`config.mk`:
```
export PLATFORM = ihp-sg13g2
export DESIGN_NAME = addr_unmap
export DESIGN_NICKNAME = d
export VERILOG_FILES = /design/src/rtl/addr_unmap.sv
export SDC_FILE = /design/constraint.sdc
export NUM_CORES = 1
export LEC_CHECK = 0
export ABC_AREA = 1
export ABC_CLOCK_PERIOD_IN_PS = 1450
export BUFFER_PORTS_ARGS = -buffer_cell sg13g2_buf_2
export CORE_MARGIN = 20
export CORE_UTILIZATION = 54
export DETAILED_ROUTE_END_ITERATION = 6
export GPL_TIMING_DRIVEN = 0
export HOLD_SLACK_MARGIN = 0.06
export PLACE_DENSITY_LB_ADDON = 0.05
export RECOVER_POWER = 25
export SYNTH_ARGS = -nofsm -noshare
export SYNTH_HDL_FRONTEND = slang
export SYNTH_SLANG_ARGS = --single-unit
```
`constraint.sdc`:
```
create_clock -name clk -period 1.45 [get_ports clk]
set_input_delay 0.2175 -clock clk [delete_from_list [all_inputs] [get_ports clk]]
set_output_delay 0.2175 -clock clk [all_outputs]
set_load 0.005 [all_outputs]
```
`src/rtl/addr_unmap.sv`:
```
// Reverse side of the hashed address mapping: records (bucket, sva) pairs in per-bucket
// slot tables, hands out slot tags, and recovers the sva from (bucket, tag) responses.
module addr_unmap #(
   parameter int unsigned ADDR_WIDTH     = 64,
   parameter int unsigned LG_NUM_BUCKETS = 2,
   parameter int unsigned LG_SLOTS       = 2
) (
   input  logic                            clk,
   input  logic                            rst,
   input  logic                            rec_valid,
   output logic                            rec_ready,
   input  logic [LG_NUM_BUCKETS-1:0]       rec_bucket,
   input  logic [ADDR_WIDTH-1:0]           rec_addr,
   output logic                            tag_valid,
   input  logic                            tag_ready,
   output logic [LG_SLOTS-1:0]             tag_out,
   input  logic                            lkp_valid,
   output logic                            lkp_ready,
   input  logic [LG_NUM_BUCKETS-1:0]       lkp_bucket,
   input  logic [LG_SLOTS-1:0]             lkp_tag,
   input  logic                            lkp_release,
   output logic                            out_valid,
   input  logic                            out_ready,
   output logic                            out_hit,
   output logic [ADDR_WIDTH-1:0]           out_addr,
   output logic [(2**LG_NUM_BUCKETS)-1:0]  bucket_full
);

   localparam int unsigned NUM_BUCKETS = 2 ** LG_NUM_BUCKETS;
   localparam int unsigned NUM_SLOTS   = 2 ** LG_SLOTS;
   localparam int unsigned NUM_ENTRIES = NUM_BUCKETS * NUM_SLOTS;
   localparam int unsigned IDX_W       = LG_NUM_BUCKETS + LG_SLOTS;

   logic [NUM_BUCKETS-1:0][NUM_SLOTS-1:0] slot_valid;
   logic [NUM_BUCKETS-1:0][NUM_SLOTS-1:0] slot_valid_next;
   logic [NUM_BUCKETS-1:0]                full_next;
   logic [ADDR_WIDTH-1:0]                 addr_mem [NUM_ENTRIES];

   logic                rec_accept;
   logic                lkp_accept;
   logic                lkp_hit;
   logic [LG_SLOTS-1:0] alloc_slot;
   logic [IDX_W-1:0]    rec_idx;
   logic [IDX_W-1:0]    lkp_idx;

   assign rec_ready  = !bucket_full[rec_bucket] && (!tag_valid || tag_ready);
   assign lkp_ready  = !out_valid || out_ready;
   assign rec_accept = rec_valid && rec_ready;
   assign lkp_accept = lkp_valid && lkp_ready;
   assign lkp_hit    = slot_valid[lkp_bucket][lkp_tag];
   assign rec_idx    = {rec_bucket, alloc_slot};
   assign lkp_idx    = {lkp_bucket, lkp_tag};

   // Lowest-index free slot in the target bucket, from pre-release valid bits
   always_comb begin
      alloc_slot = '0;
      for (int s = int'(NUM_SLOTS) - 1; s >= 0; s--) begin
         if (!slot_valid[rec_bucket][s]) alloc_slot = LG_SLOTS'(s);
      end
   end

   // Next valid bits; full flags derive from them so they track the table exactly
   always_comb begin
      slot_valid_next = slot_valid;
      if (rec_accept) slot_valid_next[rec_bucket][alloc_slot] = 1'b1;
      if (lkp_accept && lkp_hit && lkp_release) slot_valid_next[lkp_bucket][lkp_tag] = 1'b0;
      full_next = '0;
      for (int b = 0; b < int'(NUM_BUCKETS); b++) begin
         full_next[b] = &slot_valid_next[b];
      end
   end

   always_ff @(posedge clk) begin
      if (rec_accept) addr_mem[rec_idx] <= rec_addr;
   end

   always_ff @(posedge clk) begin
      if (rst) begin
         slot_valid  <= '0;
         bucket_full <= '0;
         tag_valid   <= 1'b0;
         tag_out     <= '0;
         out_valid   <= 1'b0;
         out_hit     <= 1'b0;
         out_addr    <= '0;
      end else begin
         slot_valid  <= slot_valid_next;
         bucket_full <= full_next;
         if (rec_accept) begin
            tag_valid <= 1'b1;
            tag_out   <= alloc_slot;
         end else if (tag_ready) begin
            tag_valid <= 1'b0;
         end
         if (lkp_accept) begin
            out_valid <= 1'b1;
            out_hit   <= lkp_hit;
            out_addr  <= lkp_hit ? addr_mem[lkp_idx] : '0;
         end else if (out_ready) begin
            out_valid <= 1'b0;
         end
      end
   end

endmodule
```
=== Word-level counts from Yosys, hierarchy flattened ===
Memory sizes are Yosys's and may differ from the RTL's.
Cells that the tools add are included.

* Input bits: 77
* Logic and storage cells: 71
* Memories: 1
* RAM bits: 1024
* Register bits after elaboration: 89

* Bitwise logic cells: 3
* Multiplexer cells: 29
* Order comparisons: 8
* Reduce and logical (&&, ||, !) cells: 20

{| class="wikitable"
|+ Memory list
! memory !! words !! width !! read ports !! clocked after memory_dff !! write ports !! RTL line !! source
|-
| addr_mem || 16 || 64 || 1 || 0 || 1 || 37 || <nowiki>logic [ADDR_WIDTH-1:0] addr_mem [NUM_ENTRIES];</nowiki>
|}

{| class="wikitable"
|+ Operators with widths
! cell !! number
|-
| 64-bit two-way mux || 1
|-
| 16-bit two-way mux || 2
|-
| 16-bit bitwise AND || 1
|-
| 4-bit binary-select mux with 2-bit select || 2
|-
| 4-bit demux with 2-bit select || 2
|-
| 4-bit two-way mux || 4
|-
| 16-bit inverter || 1
|-
| 16-bit bitwise OR || 1
|-
| 4-bit AND reduction || 4
|-
| 2-bit by 3-bit less-than comparator with 1-bit output, second input constant || 4
|-
| 1-bit two-way mux || 10
|-
| 1-bit logical AND || 9
|-
| 2-bit by 1-bit greater-or-equal comparator with 1-bit output, second input constant || 4
|-
| 2-bit two-way mux || 4
|-
| 1-bit binary-select mux with 2-bit select || 2
|-
| 1-bit demux with 2-bit select || 2
|-
| 2-bit nonzero test || 2
|-
| 1-bit zero test || 3
|-
| 1-bit logical OR || 2
|}

=== Depth between registers and ports, before layout ===
* Depth in word-level cells: 17
* Mapped depth: 17
* Depth with buffers taken out: 15

=== Worst setup path before layout ===
OpenSTA, ideal clock, no wires.

* Kind: in2reg
* From: input rec_bucket[1]
* To: memory addr_mem[0][25]
* Arrival: 1.201 ns
* Setup slack: 0.123 ns
* Stages: 13
* Cells stage by stage: buf_8 nor2_2 nand2_1 nor2b_2 nand3_1 buf_4 nor2b_2 buf_2 nand3_1 buf_4 buf_4 buf_4 o21ai_1

* Longest elaborated chain between the ends: 7
* Elaborated cells on any way between the ends: 13
* Those cells by class: 10 x mux; 3 x reduce/logical

{| class="wikitable"
|+ Ends and longest elaborated chain
! what !! RTL line !! source
|-
| start: declaration || 12 || <nowiki>input logic [LG_NUM_BUCKETS-1:0] rec_bucket,</nowiki>
|-
| 1-bit binary-select mux with 2-bit select || 46 || <nowiki>assign rec_ready = !bucket_full[rec_bucket] && (!tag_valid || tag_ready);</nowiki>
|-
| 1-bit two-way mux (not written as such) || 46 ||
|-
| 1-bit zero test || 46 ||
|-
| 1-bit logical AND || 46 ||
|-
| 1-bit logical AND || 48 || <nowiki>assign rec_accept = rec_valid && rec_ready;</nowiki>
|-
| 1-bit two-way mux || 74 || <nowiki>if (rec_accept) addr_mem[rec_idx] <= rec_addr;</nowiki>
|-
| 1-bit two-way mux (not written as such) || 74 ||
|-
| end: declaration || 37 ||
|}

Parallel ways exist; a longest one is shown, timed or not. The select of a mux whose other input is x is not followed.

=== Worst setup path in the final report ===
* From: input rec_bucket[0]
* To: register bucket_full[0]

* Longest elaborated chain between the ends: 17
* Elaborated cells on any way between the ends: 26
* Those cells by class: 4 x order compare; 14 x mux; 2 x bitwise; 6 x reduce/logical

{| class="wikitable"
|+ Ends and longest elaborated chain
! what !! RTL line !! source
|-
| 4-bit binary-select mux with 2-bit select || 58 || <nowiki>if (!slot_valid[rec_bucket][s]) alloc_slot = LG_SLOTS'(s);</nowiki>
|-
| 4-bit two-way mux (not written as such) || 58 ||
|-
| 2-bit two-way mux (4 in series) || 58 ||
|-
| 2-bit by 3-bit less-than comparator with 1-bit output (not written as such) or 2-bit by 1-bit greater-or-equal comparator with 1-bit output (tied branches) || 65 || <nowiki>if (rec_accept) slot_valid_next[rec_bucket][alloc_slot] = 1'b1;</nowiki>
|-
| 1-bit logical AND (not written as such) || 65 ||
|-
| 1-bit two-way mux (not written as such) || 65 ||
|-
| 1-bit demux with 2-bit select || 65 ||
|-
| 4-bit two-way mux (not written as such) || 65 ||
|-
| 4-bit demux with 2-bit select || 65 ||
|-
| 16-bit bitwise OR (no line) || -- ||
|-
| 16-bit two-way mux * || 65 ||
|-
| 16-bit bitwise AND (no line) || -- ||
|-
| 16-bit two-way mux * || 66 || <nowiki>if (lkp_accept && lkp_hit && lkp_release) slot_valid_next[lkp_bucket][lkp_tag] = 1'b0;</nowiki>
|-
| 4-bit AND reduction * || 69 || <nowiki>full_next[b] = &slot_valid_next[b];</nowiki>
|-
| end signal: assignment || 88 || <nowiki>bucket_full <= full_next;</nowiki>
|-
| end: declaration || 26 || <nowiki>output logic [(2**LG_NUM_BUCKETS)-1:0] bucket_full</nowiki>
|}

Mark *: on every way between the ends. The rest lies on a longest branch, timed or not. The select of a mux whose other input is x is not followed.
A chain may end at the register's enable or synchronous reset.

==> out/results.ini <==
[yosys]
synth.distinct_cells = 26
synth_mux_area_share_pct = 0
synth_compound_area_share_pct = 19.7
yosysWarnings = 1
ys_seq_elements = 1113
synth_xor_area_share_pct = 0
netlist_area_um2 = 90500
synth_comb_area_leader = compound AO/OA/AOI/OAI gates
syn_inst = 5018
ys_top_cells_by_area = dfrbpq_1 60%, nand2_1 9.1%, o21ai_1 7.7%
synthSimpleGateAreaFrac_pct = 12.5
ys_seq_area_share_pct = 60.3
avgSynthCellArea_um2 = 18.0
synth_top_area_share_pct = 60.3
yosys.area.top_type = dfrbpq_1

[worst_setup_path]
cp-start-kind = input pin
end_kind = flip-flop
critPathArrivalTime_ns = 2.18
crit_fanout = 8
critical_path_class = in2reg
crit_required_ns = 1.72

[clock_network]
clock_latency_ns = 0.43
cts.clk_slew.worst_paths_ns = 0.03
cts_root_buf = buf_16
cts_tree = built
clk_path_buf_depth = 4
cts_made_buffers = 189
cts_sinks = 1113
h-tree-depth = 5

[power_and_ir_drop]
combPwrFrac_pct = 9.1
p_per_area_nw_per_um2 = 627
seqPwrFrac_pct = 55.6
swShare_pct = 19.4
p_sw_uw = 16800
p_int_uw = 69900
clkPwrFrac_pct = 35.3
ir_drop_uv = 22000
p_leak_uw = 3.32
p_total_uw = 86700

[placed_design]
port_buffers = 147
place.gp.congestion = 0.497
hpwlAfterDp_um = 217000

[floorplan]
die-area_um2 = 202000
fp.dieW_um = 449
ioPinCount = 152
n_tap_cell = 0
std_cell_rows = 107
start_util_pct = 54.7
die_h_um = 449
core_area_um2 = 165000

[sta]
slew_viol_final = 0
finalSetupViolations = 1110
tightest_slew_ns = 0.607
maxSlewHeadroom_pct = 75.8
setup_ws_ns = -0.455
clock_skew_ns = 0.0177
setup_tns_ns = -335.28
fmax_ghz = 0.525
drv_fanout = 1
timing.final.hold_violations = 0
rsz0062_at_grt = true
min_period_ns = 1.90
fin_crit_sh_pct = 131

[detailed_routing]
wirelength_um = 334000
drc = 0
via_per_inst = 7.05
via_count = 51400
dr.pass1.iters = 5
drt_iter0_drc = 5759
detail-route-antenna-nets = 0
wl_per_cell_um = 45.8

[final_layout]
fin_util_pct = 83.6
area_delta_synth_final_pct = 52.7
nNetsFinal = 7353
drive_gt1_share_pct = 28.1
n_antenna_cell = 0

[job]
maxCapViolCount = 0

[outcome]
outcome = finished, violations left
violations = fanout limit, setup timing

[global_route]
grt_pass1_wl_um = 429000
antenna_found_initial = 0
grt_start_max_net_pins = 17
overflow = 0
grt_pass1_vias = 47100
grt_usage_pct = 19.2

[worst_hold_path]
hp-class = in2reg

==> path summary, 6_finish.rpt <==
check,from,slack (ns),end,depth (start not counted)
setup / recovery,rec_bucket[0],-0.45,bucket_full[0]$_SDFF_PP0_,19
setup reg to reg,slot_valid[9]$_SDFF_PP0_,-0.45,addr_mem[8][13]$_DFFE_PP_,14
hold / removal,rst,0.13,out_addr[15]$_SDFFE_PP0P_,3
hold reg to reg,addr_mem[9][57]$_DFFE_PP_,0.28,addr_mem[9][57]$_DFFE_PP_,2
==> power by group through the flow <==
stage	Clock (uW)	Sequential (uW)	Combinational (uW)
after CTS	30000	47900	6680
final	30600	48200	7870
after global placement	0	47900	4860
after floorplan	0	47600	3410
after detailed placement	0	48000	5360
after global routing	31400	48300	8330
==> layer usage <==
metal,vias to the layer above,track usage (%),wire (um)
Metal3,4604,29.6,135000
Metal4,260,5.21,49200
Metal2,24800,43.9,146000
Metal1,21800,-,-
Metal5,-,0.0919,2950
==> layout make-up <==
cell class                      instances  area, um2
Buffer                                416       9040
Fill cell                            4968      27200
Timing Repair Buffer                 1021      24500
Multi-Input combinational cell       3333      32300
Clock buffer                          202       9160
Inverter                               89        495
Sequential cell                      1113      54500
Clock inverter                          1       5.44
Tie cell                             1113       8080
==> synth_stat cells (all sizes together) <==
master	n
nand2	1158
dfrbpq	1113
o21ai	773
a22oi	640
buf	482
a21oi	336
nor2	302
inv	89
a21o	64
nand3	16
nor2b	16
and2	11
nand2b	9
nand4	6
nor3	2
tiehi	1
==> stage by stage <==
stage | setup slack, ns | hold slack (ns) | cells | cell area, um2
6_report | -0.455 | 0.133 | 7288 | 138000
5_1_grt | -0.528 | 0.0840 | 7288 | 138000
4_1_cts | -0.317 | 0.00810 | 7226 | 132000
3_5_place_dp | -1.65 | 0.281 | 6733 | 103000
3_3_place_gp | -1.03 | 0.277 | 6277 | 99900
2_1_floorplan | 0.123 | 0.267 | 6130 | 98600
==> registers in the layout, summed over array words and instances, names as in the netlist <==
signal	cells
out_valid	1
tag_out	2
out_hit	1
addr_mem	1024
out_addr	64
tag_valid	1
bucket_full	4
slot_valid	16
==> cell families (layout without fill, tap and decap cells) <==
| kind of cell | count (synthesis) | count (layout) |
|---|---|---|
| AOI/OAI and AO/OA | 1813 | 1813 |
| buffers and inverters | 571 | 1729 |
| DFF | 1113 | 1113 |
| other | 1 | 1113 |
| and+or+nand+nor | 1520 | 1520 |
==> critical path, stage by stage <==
cell and delay [ns]:
buf_8 0.06, buf_1 0.21, nor2_2 0.17, nand2_2 0.10
nor2b_2 0.13, nand3_1 0.14, buf_8 0.13, nor2b_2 0.08
buf_1 0.11, nand3_1 0.11, buf_4 0.12, buf_2 0.09
buf_8 0.09, buf_8 0.07, nand2_2 0.03, nand2_2 0.05
nor2b_2 0.08, nand2_2 0.07, nor2b_1 0.11
==> repair_timing <==
item,CTS,global route
pin swaps,25,29
setup buffers,252,120
hold buffers,64,1
setup endpoints to repair,1109,1110
endpoints found under the hold margin,347,1
gates cloned,0,0
resized for setup,2032,651
==> cells in the final DEF, fill, tap and decap left out, types with 86 or more instances in the layout <==
master       n
buf_2      248
buf_16     695
buf_8      155
inv_1       86
nand2_1    726
tiehi     1113
nor2_2     178
a22oi_1    640
a21oi_2    200
buf_4      111
buf_1      365
nor2_1     124
nand2_2    432
o21ai_1    773
dfrbpq_1  1102
a21oi_1    136
Note: power is estimated with default switching activity, not from simulation.
